### config.mk
export PLATFORM = asap7
export DESIGN_NAME = serial_bit_feeder_flat
export DESIGN_NICKNAME = d
export VERILOG_FILES = /design/src/rtl/serial_bit_feeder_if.sv /design/src/rtl/serial_bit_feeder.sv /design/src/flat_wrapper.sv
export SDC_FILE = /design/constraint.sdc
export NUM_CORES = 1
export LEC_CHECK = 0
export BUFFER_PORTS_ARGS = -buffer_cell BUFx4_ASAP7_75t_R
export CORE_MARGIN = 1.5
export CORE_UTILIZATION = 45
export CORNER = WC
export DETAILED_ROUTE_END_ITERATION = 8
export PLACE_DENSITY = 0.64
export SYNTH_ARGS = -nofsm -noshare
export SYNTH_HDL_FRONTEND = slang
export SYNTH_SLANG_ARGS = --single-unit
### constraint.sdc
# times in ps, capacitances in fF
create_clock -name clk -period 990 [get_ports clk]
set_input_delay 99 -clock clk [delete_from_list [all_inputs] [get_ports clk]]
set_output_delay 99 -clock clk [all_outputs]
set_load 2 [all_outputs]
### src/rtl/serial_bit_feeder_if.sv
// Load-side valid/ready handshake carrying one parallel word into serial_bit_feeder.
interface serial_bit_feeder_if #(
  parameter int WIDTH = 8
);
  logic [WIDTH-1:0] load_data;
  logic             load_valid;
  logic             load_ready;

  modport master (output load_data, output load_valid, input load_ready);
  modport slave  (input load_data, input load_valid, output load_ready);
endinterface

### src/rtl/serial_bit_feeder.sv
// Parallel-to-serial stage: shifts a WIDTH-bit word onto x_out, one bit every DIV cycles,
// driving 0 between words so the downstream detector sees a clean zero stream.
//
// state | meaning
// IDLE  | no word in flight, x_out held at 0, ready for a new word
// SHIFT | word in flight, x_out carries the current bit
module serial_bit_feeder #(
  parameter int WIDTH     = 8,
  parameter int DIV       = 1,
  parameter bit MSB_FIRST = 1'b1
) (
  input  logic                clk,
  input  logic                reset_n,
  serial_bit_feeder_if.slave  load,
  output logic                x_out,
  output logic                bit_valid,
  output logic                busy,
  output logic                done
);

  localparam int              CW       = $clog2(WIDTH);
  localparam logic [CW-1:0]   BIT_LAST = CW'(WIDTH - 1);
  localparam logic [7:0]      DIV_LAST = 8'(DIV - 1);

  typedef enum logic {IDLE, SHIFT} state_t;

  state_t           state, state_n;
  logic [WIDTH-1:0] sreg, sreg_n;
  logic [CW-1:0]    bit_cnt, bit_cnt_n;
  logic [7:0]       div_cnt, div_cnt_n;
  logic             armed;
  logic             last, accept;
  logic             head_n, x_n, valid_n, done_n;

  // armed keeps load_ready low until the first edge after reset release
  assign last            = (state == SHIFT) && (bit_cnt == '0) && (div_cnt == '0);
  assign load.load_ready = armed && ((state == IDLE) || last);
  assign accept          = load.load_valid && load.load_ready;

  always_comb begin
    state_n   = state;
    sreg_n    = sreg;
    bit_cnt_n = bit_cnt;
    div_cnt_n = div_cnt;
    case (state)
      IDLE: begin
        if (accept) begin
          state_n   = SHIFT;
          sreg_n    = load.load_data;
          bit_cnt_n = BIT_LAST;
          div_cnt_n = DIV_LAST;
        end
      end
      SHIFT: begin
        if (div_cnt != '0) begin
          div_cnt_n = div_cnt - 8'd1;
        end else if (bit_cnt != '0) begin
          sreg_n    = MSB_FIRST ? (sreg << 1) : (sreg >> 1);
          bit_cnt_n = bit_cnt - CW'(1);
          div_cnt_n = DIV_LAST;
        end else if (accept) begin
          sreg_n    = load.load_data;
          bit_cnt_n = BIT_LAST;
          div_cnt_n = DIV_LAST;
        end else begin
          state_n   = IDLE;
          sreg_n    = '0;
          bit_cnt_n = '0;
          div_cnt_n = '0;
        end
      end
      default: state_n = IDLE;
    endcase
  end

  // Outputs are registered from next-state values so they line up with the state they describe
  always_comb begin
    head_n  = MSB_FIRST ? sreg_n[WIDTH-1] : sreg_n[0];
    valid_n = (state_n == SHIFT);
    x_n     = valid_n && head_n;
    done_n  = valid_n && (bit_cnt_n == '0) && (div_cnt_n == '0);
  end

  always_ff @(posedge clk or negedge reset_n) begin
    if (!reset_n) begin
      state     <= IDLE;
      sreg      <= '0;
      bit_cnt   <= '0;
      div_cnt   <= '0;
      armed     <= 1'b0;
      x_out     <= 1'b0;
      bit_valid <= 1'b0;
      busy      <= 1'b0;
      done      <= 1'b0;
    end else begin
      state     <= state_n;
      sreg      <= sreg_n;
      bit_cnt   <= bit_cnt_n;
      div_cnt   <= div_cnt_n;
      armed     <= 1'b1;
      x_out     <= x_n;
      bit_valid <= valid_n;
      busy      <= valid_n;
      done      <= done_n;
    end
  end

endmodule

### src/flat_wrapper.sv
// flat-port wrapper written by rule: the top's interface ports become plain ports
module serial_bit_feeder_flat 
#(
  parameter int WIDTH     = 8,
  parameter int DIV       = 1,
  parameter bit MSB_FIRST = 1'b1
)
  (clk, reset_n, x_out, bit_valid, busy, done, load_load_data, load_load_valid, load_load_ready);
  serial_bit_feeder_if #(.WIDTH(WIDTH)) load_i ();
  input  logic clk;
  input  logic reset_n;
  output logic x_out;
  output logic bit_valid;
  output logic busy;
  output logic done;
  input wire logic [$bits(load_i.load_data)-1:0] load_load_data;
  input wire logic [$bits(load_i.load_valid)-1:0] load_load_valid;
  output wire logic [$bits(load_i.load_ready)-1:0] load_load_ready;
  assign load_i.load_data = load_load_data;
  assign load_i.load_valid = load_load_valid;
  assign load_load_ready = load_i.load_ready;
  serial_bit_feeder #(.WIDTH(WIDTH), .DIV(DIV), .MSB_FIRST(MSB_FIRST)) u_core (.clk(clk), .reset_n(reset_n), .load(load_i), .x_out(x_out), .bit_valid(bit_valid), .busy(busy), .done(done));
endmodule
==> qor.tcl, run 1 <==
set qor(wirelength_um) 365
set qor(ctsRootBufferMaster) {BUFx2_ASAP7_75t_R}
set qor(layout_min_cycle_time_ps) 545
set qor(grt.overflow.total) 0
set qor(share_of_final_layout_standard_cells_stronger_than_drive_strength_1_pct) 24.7
set qor(dpl.hpwl_um) 286
set qor(ys_types) 32
set qor(max_cap_violations) 0
set qor(gr-usage-all-layers_pct) 4.83
set qor(cp_max_fo) 9
set qor(cts.reportedPaths.clkPinSlew_ps) 59
set qor(insertion_delay_ps) 71
set qor(insertedDiodeCount) 0
set qor(floorplan.initialDensity_pct) 47.1
set qor(cts-hold-fix-buffers) 0
set qor(synth.top_cell.area_share_pct) 42.3
set qor(max_freq_mhz) 1840
set qor(first_global_vias) 1363
set qor(worst_slew_pin_slew_ps) 212
set qor(drtAntennaViolNets) 0
set qor(drcViolationCount) 0
set qor(setup.worst_path.class) {reg -> out}
set qor(netlist_top_cells_count) {23 x DFFASRHQNx1_ASAP7_75t_R, 23 x INVx1_ASAP7_75t_R, 14 x AO21x1_ASAP7_75t_R}
set qor(io_buffers) 15
set qor(synth-main-ff-cell) {DFFASRHQNx1_ASAP7_75t_R}
set qor(totalNegativeSetupSlack_ps) 0
set qor(detailedRoute.firstPassIterationCount) 3
set qor(layout-area-overhead-vs-synth_pct) 15.7
set qor(place.gp.congestion) 0.489
set qor(finalClockSkew_ps) 7.66
set qor(grt_setup_unrepaired) {no}
set qor(min-delay-path-class) {in -> async}
set qor(die_height_um) 9.77
set qor(fp.dieArea_um2) 95.4
set qor(cts_made_buffers) 3
set qor(max-slew-margin-rel_pct) 33.8
set qor(setup_viol) 0
set qor(setup_ws_ps) 445
set qor(fin_cells) 226
set qor(grt_max_degree) 24
set qor(drt_first_iter_violations) 68
set qor(share_of_async_settable_or_async_resettable_flops_after_synthesis_pct) 100
set qor(power_per_cell_area_nw_per_um2) 4300
set qor(ctsLongestPathBuffers) 2
set qor(yosysTopAreaCell) {DFFASRHQNx1_ASAP7_75t_R}
set qor(final_min_period_over_clock_period_pct) 55.0
set qor(cts_resized) 0
set qor(fillerInstances) 239
set qor(worst_ir_drop_vdd_mv) 0.831
set qor(cp_data_arrival_time_ps) 446
set qor(design.final.nets) 190
set qor(crit_path_end_kind) {output port}
set qor(seqCellArea_um2) 8.72
set qor(average_size_of_a_mapped_cell_um2) 0.141
set qor(worstSetupStartpointType) {flop}
set qor(via_count) 1446
set qor(count_of_mapped_cells_out_of_synthesis) 146
set qor(num_rows) 24
set qor(cts_tree) {done}
set qor(synth_seq_area_share_pct) 42.3
set qor(cts.repair_timing.setup_buffer_count) 0
set qor(yosys-top-cells-area) {DFFASRHQNx1_ASAP7_75t_R 42%, AO21x1_ASAP7_75t_R 5.9%, INVx1_ASAP7_75t_R 4.9%}
set qor(finalMaxSlewViolations) 0
set qor(drt-wirelength-per-cell_um) 1.62
set qor(grt_first_pass_wirelength_um) 621
set qor(fp.dieW_um) 9.77
set qor(clock_sinks) 23
set qor(clock_tree.htree_level_count) 1
set qor(place_inst) 222
set qor(multiInputGateArea_um2) 9.80
set qor(worst_ep_required_time_ps) 891
set qor(detail_route.vias_per_cell) 6.40
set qor(leakage_nw) 226
set qor(post_synth_instance_area_um2) 20.6
set qor(fin_hold_ws_ps) 25.9
set qor(status) {finished, final reports clean}
set qor(design.portCount) 16
set qor(yosysWarningCount) 1
set qor(final_count_of_hold_timing_violations) 0
set qor(worst_setup_timing_slack_at_the_placement_stage_ps) 477
set qor(synth_seq_cells) 23
set qor(design.core.area_um2) 43.7
sequential cells by signal, indices dropped and copies added, names as in the netlist:
signal,cells
u_core.div_cnt,8
u_core.sreg,8
u_core.bit_cnt,3
u_core.armed,1
u_core.bit_valid,1
u_core.done,1
u_core.x_out,1
critical path: stages (launching register included):
cell,delay [ps]
DFFASRHQNx1_ASAP7_75t_R,148
AND5x2_ASAP7_75t_R,93
AND3x1_ASAP7_75t_R,58
OA21x2_ASAP7_75t_R,38
BUFx4_ASAP7_75t_R,38
path summary, 6_finish.rpt:
path	start	to	slack (ps)	cells past startpoint
worst max-delay path	u_core.div_cnt[0]$_DFF_PN0_	load_load_ready	445	4
max in group asynchronous	reset_n	u_core.div_cnt[2]$_DFF_PN0_	926	1
min in group clk	load_load_data[0]	u_core.sreg[0]$_DFFE_PN0P_	67	2
worst min register to register	u_core.div_cnt[3]$_DFF_PN0_	u_core.div_cnt[3]$_DFF_PN0_	99	1
worst max register to register	u_core.bit_valid$_DFF_PN0_	u_core.done$_DFF_PN0_	466	5
worst min-delay path	reset_n	u_core.bit_cnt[1]$_DFF_PN0_	26	1
power breakdown:
part	leakage (nW)	total, mW	internal, mW	switching [mW]
Sequential	49.4	0.0392	0.0286	0.0105
Combinational	173	0.0540	0.0276	0.0261
Clock	3.77	0.00937	0.00321	0.00615
Total	226	0.103	0.0595	0.0428
cells in the final DEF, fill, tap and decap left out, drive strengths merged, types with 6 or more instances in the layout:
cell	n
AND3	8
AO21	15
AO22	6
BUF	19
DFFASRHQN	23
INV	24
OA21	7
TIEHI	24
per-stage QoR:
step                      area, um2  util, %  total power [mW]
after floorplan                21.6        -            0.0896
after global placement         23.6     53.9            0.0926
after detailed placement       23.6     53.9            0.0934
after CTS                      23.9     54.5             0.103
after global routing           23.9     54.5             0.107
final                          23.9     54.5             0.103
metal layers:
layer	vias up	part of all wire [%]	wire (um)	global-route usage [%]
M3	87	48	176	9.16
M6	0	0	0	0
M7	-	0	0	0
M4	16	9.0	33	1.29
M1	550	-	-	-
M5	0	5.5	20	1.81
M2	793	37	135	11.3
cell families (layout without fill, tap and decap cells):
| group | Yosys count | after routing | share of synthesized area [%] |
|---|---|---|---|
| AND/OR/NAND/NOR | 39 | 39 | 20.9 |
| XOR/XNOR | 2 | 2 | 1.56 |
| AO/OA/AOI/OAI | 47 | 47 | 25.0 |
| buffers and inverters | 34 | 43 | 9.97 |
| other | 1 | 24 | 0.212 |
| flip-flops | 23 | 23 | 42.3 |
layout make-up:
| type | count | area share (%) |
|---|---|---|
| Inverter | 24 | 4.46 |
| Sequential cell | 23 | 36.6 |
| Tie cell | 24 | 4.40 |
| Clock buffer | 4 | 1.22 |
| Tap cell | 48 | 5.87 |
| Multi-Input combinational cell | 88 | 41.1 |
| Timing Repair Buffer | 15 | 6.42 |
No activity file was read; power rests on OpenSTA's default activity.
==> run 2: changes to the inputs <==
==> constraint.sdc (replaced) <==
# times in ps, capacitances in fF
create_clock -name clk -period 510 [get_ports clk]
set_input_delay 51 -clock clk [delete_from_list [all_inputs] [get_ports clk]]
set_output_delay 51 -clock clk [all_outputs]
set_load 2 [all_outputs]
==> qor.tcl, run 2 (same netlist as run 1, synthesis figures left out) <==
set qor(fin_cells) 233 ;# +3.1%
set qor(setup_ws_ps) 30.7 ;# -415 ps
set qor(cp_top_family) {simple AND/OR/NAND/NOR gates}
set qor(cpPeakStageDelay_ps) 133 ;# -15 ps
set qor(grt_first_pass_wirelength_um) 627 ;# +0.97%
set qor(num_rows) 24 ;# unchanged
set qor(setup.worst_path.class) {reg -> out}
set qor(worst_slew_pin_slew_ps) 110 ;# -102 ps
set qor(min-delay-path-class) {in -> reg}
set qor(p_clk_share_pct) 11.7 ;# +2.6 points
set qor(cp.buffers_inverters) 1 ;# unchanged
set qor(final_core_utilization_pct) 56.0 ;# +1.5 points
set qor(mostFrequentLayoutCells) {24 x TIEHIx1_ASAP7_75t_R, 23 x INVx1_ASAP7_75t_R, 23 x DFFASRHQNx1_ASAP7_75t_R, 15 x BUFx4_ASAP7_75t_R, 14 x AO21x1_ASAP7_75t_R}
set qor(layout_min_cycle_time_ps) 479
set qor(share_of_final_layout_standard_cells_stronger_than_drive_strength_1_pct) 27.6 ;# +2.8 points
set qor(worstSetupStartpointType) {flop}
set qor(dpl.hpwl_um) 287 ;# +0.24%
set qor(drt_first_iter_violations) 33 ;# -51%
set qor(io_buffers) 15 ;# unchanged
set qor(setup_viol) 0 ;# unchanged
set qor(m3RoutedLength_um) 187 ;# +6.3%
set qor(gr-usage-all-layers_pct) 4.92 ;# +0.095 points
set qor(worst_setup_timing_slack_at_the_placement_stage_ps) 57.6 ;# -420 ps
set qor(cp_data_arrival_time_ps) 428 ;# -17 ps
set qor(cts_tree) {done}
set qor(die_height_um) 9.77 ;# unchanged
set qor(largestRegisters) {u_core.div_cnt x8, u_core.sreg x8, u_core.bit_cnt x3}
set qor(worst_ir_drop_vdd_mv) 1.96 ;# +140%
set qor(grt_max_degree) 18 ;# -25%
set qor(drcViolationCount) 0 ;# unchanged
set qor(fp.dieW_um) 9.77 ;# unchanged
set qor(grt_setup_unrepaired) {no}
set qor(insertedDiodeCount) 0 ;# unchanged
set qor(cts_made_buffers) 3 ;# unchanged
set qor(cp_max_fo) 7 ;# -2
set qor(finalClockSkew_ps) 8.23 ;# +0.569 ps
set qor(cts-hold-fix-buffers) 3 ;# +3
set qor(cts.reportedPaths.clkPinSlew_ps) 64 ;# +5 ps
set qor(detailedRoute.firstPassIterationCount) 3 ;# unchanged
set qor(totalNegativeSetupSlack_ps) 0 ;# unchanged
set qor(design.portCount) 16 ;# unchanged
set qor(clock_tree.htree_level_count) 1 ;# unchanged
set qor(grt.overflow.total) 0 ;# unchanged
set qor(final_count_of_hold_timing_violations) 0 ;# unchanged
set qor(share_comb_of_total_power_pct) 54.4 ;# +1.8 points
set qor(leakage_nw) 237 ;# +5.1%
set qor(place.gp.congestion) 0.487 ;# -0.31%
set qor(final_min_period_over_clock_period_pct) 94.0
set qor(power_report.internal_total_mw) 0.122 ;# +110%
set qor(max-slew-margin-rel_pct) 65.8 ;# +32 points
set qor(crit_path_end_kind) {output port}
set qor(drt-wirelength-per-cell_um) 1.61 ;# about the same
set qor(ctsLongestPathBuffers) 2 ;# unchanged
set qor(wirelength_um) 376 ;# +3.0%
set qor(design.core.area_um2) 43.7 ;# unchanged
set qor(cts_resized) 0 ;# unchanged
set qor(power_per_cell_area_nw_per_um2) 8430 ;# +96%
set qor(fp.dieArea_um2) 95.4 ;# unchanged
set qor(fin_hold_ws_ps) 14.2 ;# -11.7 ps
set qor(max_freq_mhz) 2090
set qor(cts.repair_timing.setup_buffer_count) 0 ;# unchanged
set qor(route.m4.wl_um) 19 ;# -42%
set qor(crit_slowest_cell) {DFFASRHQNx1_ASAP7_75t_R}
set qor(timing.critical_path.cells) {AND5x2, AND3x1, OA21x2, BUFx4}
set qor(mostFrequentLayoutCell) {TIEHIx1_ASAP7_75t_R}
set qor(net-switching-power_mw) 0.0841 ;# +96%
set qor(ctsRootBufferMaster) {BUFx2_ASAP7_75t_R}
set qor(drtAntennaViolNets) 0 ;# unchanged
set qor(detail_route.vias_per_cell) 6.26 ;# -2.1%
set qor(via_count) 1459 ;# +0.90%
set qor(floorplan.initialDensity_pct) 47.1 ;# unchanged
set qor(worst_ep_required_time_ps) 459 ;# -432 ps
set qor(part_of_the_power_in_registers_pct) 33.8 ;# -4.4 points
set qor(power.switching_fraction_pct) 40.7 ;# -1.0 points
set qor(design.final.nets) 197 ;# +3.7%
set qor(finalMaxSlewViolations) 0 ;# unchanged
set qor(first_global_vias) 1359 ;# -0.29%
set qor(insertion_delay_ps) 74 ;# +3 ps
set qor(max_cap_violations) 0 ;# unchanged
set qor(status) {finished, final reports clean}
set qor(place_inst) 226 ;# +1.8%
set qor(layout-area-overhead-vs-synth_pct) 18.8
set qor(clock_sinks) 23 ;# unchanged
set qor(wirelength_m2_um) 148 ;# +9.6%
-- run 2: changes by cell type in the layout (fill, tap and decap cells not counted), sizes merged --
cell	before	now
BUF	19	26
-- run 2: worst reg2reg max path: stages, from the launching register on --
cell and delay [ps]:
DFFASRHQNx1_ASAP7_75t_R 133, AND5x2_ASAP7_75t_R 89, AO21x1_ASAP7_75t_R 67, AO32x1_ASAP7_75t_R 58
OA21x2_ASAP7_75t_R 35, AND5x2_ASAP7_75t_R 58
-- run 2: final timing paths --
kind | from | endpoint | slack [ps] | cells after the start
worst max-delay path | u_core.div_cnt[1]$_DFF_PN0_ | load_load_ready | 31 | 4
min in group asynchronous | reset_n | u_core.x_out$_DFF_PN0_ | 19 | 3
max in group asynchronous | reset_n | u_core.div_cnt[5]$_DFF_PN0_ | 404 | 4
worst max register to register | u_core.div_cnt[1]$_DFF_PN0_ | u_core.done$_DFF_PN0_ | 52 | 5
worst min register to register | u_core.div_cnt[3]$_DFF_PN0_ | u_core.div_cnt[3]$_DFF_PN0_ | 94 | 1
worst min-delay path | load_load_data[0] | u_core.sreg[0]$_DFFE_PN0P_ | 14 | 2
-- run 2: power groups by stage --
stage          clock, mW  combinational (mW)  sequential, mW
3_3_place_gp           0               0.111          0.0711
2_1_floorplan          0               0.106          0.0682
4_1_cts           0.0247               0.112          0.0698
5_1_grt           0.0258               0.118          0.0711
6_report          0.0242               0.112          0.0698
3_5_place_dp           0               0.112          0.0711
-- run 2: layout make-up --
class | count | area (um2)
sequential | 23 | 8.72
clock buffer | 4 | 0.423
tie | 24 | 1.05
inverter | 24 | 1.06
timing repair buffer | 22 | 2.04
multi-input combinational | 88 | 9.80
tap | 48 | 1.40
fill | 244 | 19.2
-- run 2: routing by layer --
metal  track usage, %  vias up  part of all wire, %
M1                  -      564                    -
M2               10.8      816                   39
M3               9.93       60                   50
M4              0.916       19                  5.1
M5               2.24        0                  5.6
M6                  0        0                    0
M7                  0        -                    0
-- run 2: stage by stage --
step	instance area [um2]	power [mW]
after floorplan	21.6	0.174
after global placement	23.9	0.182
after detailed placement	23.9	0.183
after CTS	24.5	0.207
after global routing	24.5	0.214
final	24.5	0.206
